### src/rtl/sec_codeword_assembler.sv
// Byte-serial front end for the 32-bit SEC datapath: gathers 4 data bytes plus an
// optional check byte into one registered codeword; malformed frames are dropped and counted.
module sec_codeword_assembler #(
  parameter int ERR_CNT_W     = 8,
  parameter bit REQUIRE_CHECK = 1'b0
) (
  input  logic                 clk,
  input  logic                 rst_n,
  input  logic                 in_valid,
  output logic                 in_ready,
  input  logic [7:0]           in_data,
  input  logic                 in_last,
  output logic                 out_valid,
  input  logic                 out_ready,
  output logic [0:31]          out_id,
  output logic [0:7]           out_ic,
  output logic                 out_r,
  output logic                 frame_err,
  output logic [ERR_CNT_W-1:0] err_count
);

  typedef enum logic {S_COLLECT, S_DISCARD} state_t;

  state_t               state_q, state_d;
  logic [2:0]           cnt_q, cnt_d;
  logic [0:31]          acc_q, acc_d;
  logic                 valid_q, valid_d;
  logic [0:31]          id_q;
  logic [0:7]           ic_q;
  logic                 r_q;
  logic                 ferr_q;
  logic [ERR_CNT_W-1:0] errc_q;

  logic                 accept, done, bad;
  logic [0:31]          new_id;
  logic [0:7]           new_ic;
  logic                 new_r;

  // Only the byte that could complete a frame waits for the output slot to free up.
  assign in_ready = (state_q == S_DISCARD) | (cnt_q < 3'd3) | ~valid_q | out_ready;
  assign accept   = in_valid & in_ready;

  always_comb begin
    state_d = state_q;
    cnt_d   = cnt_q;
    acc_d   = acc_q;
    done    = 1'b0;
    bad     = 1'b0;
    new_id  = acc_q;
    new_ic  = '0;
    new_r   = 1'b0;
    if (accept) begin
      if (state_q == S_DISCARD) begin
        if (in_last) begin
          bad     = 1'b1;
          cnt_d   = '0;
          state_d = S_COLLECT;
        end
      end else if (in_last) begin
        cnt_d = '0;
        unique case (cnt_q)
          3'd3: begin
            if (REQUIRE_CHECK) bad = 1'b1;
            else begin
              done   = 1'b1;
              new_id = {acc_q[8:31], in_data};
            end
          end
          3'd4: begin
            done   = 1'b1;
            new_ic = in_data;
            new_r  = 1'b1;
          end
          default: bad = 1'b1;
        endcase
      end else if (cnt_q == 3'd5) begin
        state_d = S_DISCARD;
      end else begin
        // Data bytes shift in MSB-first; a fifth byte only advances the count.
        if (cnt_q < 3'd4) acc_d = {acc_q[8:31], in_data};
        cnt_d = cnt_q + 3'd1;
      end
    end
  end

  assign valid_d = done | (valid_q & ~out_ready);

  always_ff @(posedge clk or negedge rst_n) begin
    if (!rst_n) begin
      state_q <= S_COLLECT;
      cnt_q   <= '0;
      acc_q   <= '0;
      valid_q <= 1'b0;
      id_q    <= '0;
      ic_q    <= '0;
      r_q     <= 1'b0;
      ferr_q  <= 1'b0;
      errc_q  <= '0;
    end else begin
      state_q <= state_d;
      cnt_q   <= cnt_d;
      acc_q   <= acc_d;
      valid_q <= valid_d;
      ferr_q  <= bad;
      if (done) begin
        id_q <= new_id;
        ic_q <= new_ic;
        r_q  <= new_r;
      end
      if (bad && (errc_q != '1)) errc_q <= errc_q + 1'b1;
    end
  end

  assign out_valid = valid_q;
  assign out_id    = id_q;
  assign out_ic    = ic_q;
  assign out_r     = r_q;
  assign frame_err = ferr_q;
  assign err_count = errc_q;

endmodule

### config.mk
export PLATFORM = ihp-sg13g2
export DESIGN_NAME = sec_codeword_assembler
export DESIGN_NICKNAME = d
export VERILOG_FILES = /design/src/rtl/sec_codeword_assembler.sv
export SDC_FILE = /design/constraint.sdc
export NUM_CORES = 1
export LEC_CHECK = 0
export ABC_CLOCK_PERIOD_IN_PS = 1800
export BUFFER_PORTS_ARGS = -buffer_cell sg13g2_buf_2
export CAP_MARGIN = 10
export CORE_MARGIN = 30
export CORE_UTILIZATION = 56
export CTS_CLUSTER_DIAMETER = 60
export CTS_CLUSTER_SIZE = 8
export DETAILED_ROUTE_END_ITERATION = 12
export GPL_ROUTABILITY_DRIVEN = 1
export PLACE_DENSITY = 0.81
export SETUP_SLACK_MARGIN = 0.4
export SLEW_MARGIN = 30
export SYNTH_ARGS = -nofsm -noshare
export SYNTH_HDL_FRONTEND = slang
export SYNTH_SLANG_ARGS = --single-unit
### constraint.sdc
create_clock -name clk -period 1.8 [get_ports clk]
set_clock_uncertainty 0.2 [all_clocks]
set_input_delay 0.18 -clock clk [delete_from_list [all_inputs] [get_ports clk]]
set_output_delay 0.18 -clock clk [all_outputs]
set_load 0.02 [all_outputs]
==> results by group <==
Status
  – Outcome: finished with violations
  – Violations in the final reports: max-fanout violations

Global route
  – Number of global-route vias before repair: 2880
  – First-pass GRT wire length: 19.5 mm
  – Global route overflow: 0
  – Initial antenna violation count: 0
  – GRT Resource Usage Total: 5.73%
  – Largest net degree at the start of global routing: 17

Power and ir drop
  – VDD IR max: between 6000 and 7000 uV
  – Seq pwr share: between 50% and 60%
  – Switch share: 23.5%
  – Comb power frac: 24.9%
  – Power per cell area: ~800 mW/mm^2
  – Sw Pwr: 1.68 mW
  – Clock power share: 16.9%
  – Internal power: 5.47 mW
  – P_leak: roughly 290 nW

Run
  – # Max-Cap Violations: 0

Setup path
  – Worst path max stage delay: 230 ps
  – Most repeated library cell on the critical path: buf_2
  – Critical Path, Cell by Cell: nor2b_2 > a22oi_1 > nor4_2 > buf_2 > buf_8 > buf_2 > mux2_1
  – CP Launch Type: register
  – CP Class: reg -> reg
  – Slowest cell on the critical path: dfrbpq_2
  – CP Data Arrival Time: 1470 ps
  – CP max FO: 6
  – Critical Path RT: 1820 ps
  – FF-to-FF setup slack: 350 ps
  – CP Capture Type: register

STA
  – Minimum clock period: 1450 ps
  – Unrepaired setup endpoints after global routing: true
  – Max Freq: 0.688 GHz
  – Hold Vio Cnt, Final: 0
  – Final period util: approximately 81%
  – Final setup violation count: 0
  – Worst slew pin tran: 236 ps
  – Max-fanout violation count: 1
  – Fin. max-slew vios: 0
  – Final setup TNS: 0 ps
  – Worst slew margin: around 90%

Floorplan
  – Die area: approximately 0.03 sq mm
  – Core footprint: approximately 0.012 sq mm
  – Die X-Extent: 173 um
  – FP Rows: 29
  – Die Ht: roughly 170 um
  – Well Taps: 0
  – Initial Utilization: 58.1%
  – I/O pin cnt: 65

Clock tree
  – TritonCTS Buffers: 17
  – Root Driver: buf_4
  – CTS tree: done
  – CTS HTree Levels: 4
  – Reg clk slew, reported paths: 40 ps
  – Clk sinks: 87
  – Clock Latency Late Sink: 340 ps
  – Maximum root-to-sink buffer count: 2

Synth
  – Synth cell count leaders: 99 x mux2_1, 87 x dfrbpq_1, 17 x inv_1
  – Top post-synthesis cells by area: dfrbpq_1 60%, mux2_1 25%, nand4_1 2.4%
  – Synth Register Bits: slightly below 90
  – Top-area cell type share of the netlist area: 59.6%
  – Most numerous cell in the Yosys netlist: mux2_1
  – Cell type with the largest total area after synthesis: dfrbpq_1
  – Mapped Area: 0.00715 sq mm
  – Warnings, synthesis: 1
  – Distinct cells, synth: 28
  – Gate Count Post-Synth: 296
  – Synthesized Nets: 309
  – Synth Flop Type: dfrbpq_1
  – Post-Syn Area per Cell: 24.2 sq um
  – Seq/Total Area, Yosys: 59.6%

Finish
  – Antenna cells: 0
  – NumNets Final: 456
  – Share of layout cells above drive strength 1: 26.3%
  – Layout overhead on the synthesized area: 25.5%
  – Layout fillers: 485
  – Final core utilization: 72.9%
  – Final instance area: 0.00898 sq mm

Routing
  – Routed wl Metal4: 430 um
  – DRC viols: 0
  – ANT nets after route: 0
  – Total Routed Length: 13.6 mm
  – DR top layer: Metal5
  – WL Metal2: 7.57 mm
  – Metal3 routed WL: between 5 and 6 mm
  – Routed wire length per instance: 29.8 um
  – Initial drt markers: 148
  – DR vias/cell: 6.20
  – Pre-Repair DR Iteration Count: 4
  – Via count: 2828

Placement
  – Placed Area: 0.00785 sq mm
  – Detail Placement HPWL: roughly 9.5 mm
  – PortBufs: 64
  – Gpl congestion: 0.499

Worst hold path
  – Min-Delay Path Class: in -> reg
==> cell families after synthesis <==
group,after synthesis,synth area share (%)
AO/OA/AOI/OAI,22,2.86
XOR/XNOR,3,0.609
buffers and inverters,35,4.26
flip-flops,87,59.6
multiplexers,100,25.4
AND/OR/NAND/NOR,49,7.30
==> through the flow <==
stage | setup WS, ps | hold slack (ps) | power (mW) | instances
after floorplan | 335 | 58.8 | 5.18 | 296
after global placement | 237 | 88.7 | 5.80 | 384
after detailed placement | 188 | 90.3 | 5.88 | 384
after CTS | 335 | 22.7 | 7.14 | 439
after global routing | 280 | 38.4 | 7.47 | 456
final | 346 | 43.5 | 7.16 | 456
==> what timing repair did <==
| item | in CTS | in global routing |
|---|---|---|
| setup buffers | 10 | 17 |
| endpoints found under the setup margin | 66 | 76 |
| hold buffers | 13 | 0 |
| pin swaps | 4 | 5 |
| cloned | 0 | 0 |
| hold endpoints to repair | 30 | 0 |
| gates resized for setup | 17 | 27 |
==> cell usage in the layout, fill, tap and decap left out, drive strengths merged, types with 4 or more instances in the layout <==
cell,instances
mux2,100
nor2b,4
dlygate4sd3,13
inv,26
nand4,16
dfrbpq,87
buf,156
nand3,5
nand2,5
o21ai,16
==> final timing paths <==
check	startpoint	end	depth (start not counted)
worst min register to register	out_ic[4]$_DFFE_PN0P_	out_ic[4]$_DFFE_PN0P_	2
worst min-delay path	in_valid	acc_q[26]$_DFFE_PN0P_	4
max in group asynchronous	rst_n	acc_q[5]$_DFFE_PN0P_	4
worst max-delay path	cnt_q[0]$_DFFE_PN0P_	out_id[15]$_DFFE_PN0P_	7
worst max register to register	cnt_q[0]$_DFFE_PN0P_	out_id[15]$_DFFE_PN0P_	7
min in group asynchronous	rst_n	acc_q[22]$_DFFE_PN0P_	2
==> power by group through the flow <==
stage	sequential (mW)	clock (mW)	combinational, mW
final	4.17	1.21	1.78
after global routing	4.25	1.30	1.93
after CTS	4.17	1.23	1.74
after detailed placement	4.19	0	1.68
after global placement	4.16	0	1.64
after floorplan	4.36	0	0.827
==> worst max-delay path, delay by kind of cell, from the launching register on <==
family,cells,cell delay (ps)
buffers and inverters,3,310
AO/OA/AOI/OAI,1,140
flip-flops,1,230
multiplexers,1,150
AND/OR/NAND/NOR,2,300
==> layer usage <==
metal / vias to the layer above / global-route usage (%)
Metal2: 1299 / 14.7
Metal4: 2 / 0
Metal3: 86 / 8.86
Metal5: - / 0
Metal1: 1441 / -
==> state kept, by name (all words and copies together) (netlist names) <==
| name | cells |
|---|---|
| acc_q | 32 |
| out_id | 32 |
| err_count | 8 |
| out_ic | 8 |
| cnt_q | 3 |
| frame_err | 1 |
| out_r | 1 |
| out_valid | 1 |
| state_q | 1 |
==> cell type report <==
cell class                 instances  area [sq um]  area share, %
clock buffer                      23           435           4.85
clock inverter                     9          49.0          0.545
inverter                          17          94.3           1.05
multi-input combinational        174          2590           28.9
sequential                        87          4270           47.5
timing repair buffer             146          1540           17.1
No activity file was read; power rests on OpenSTA's default activity.
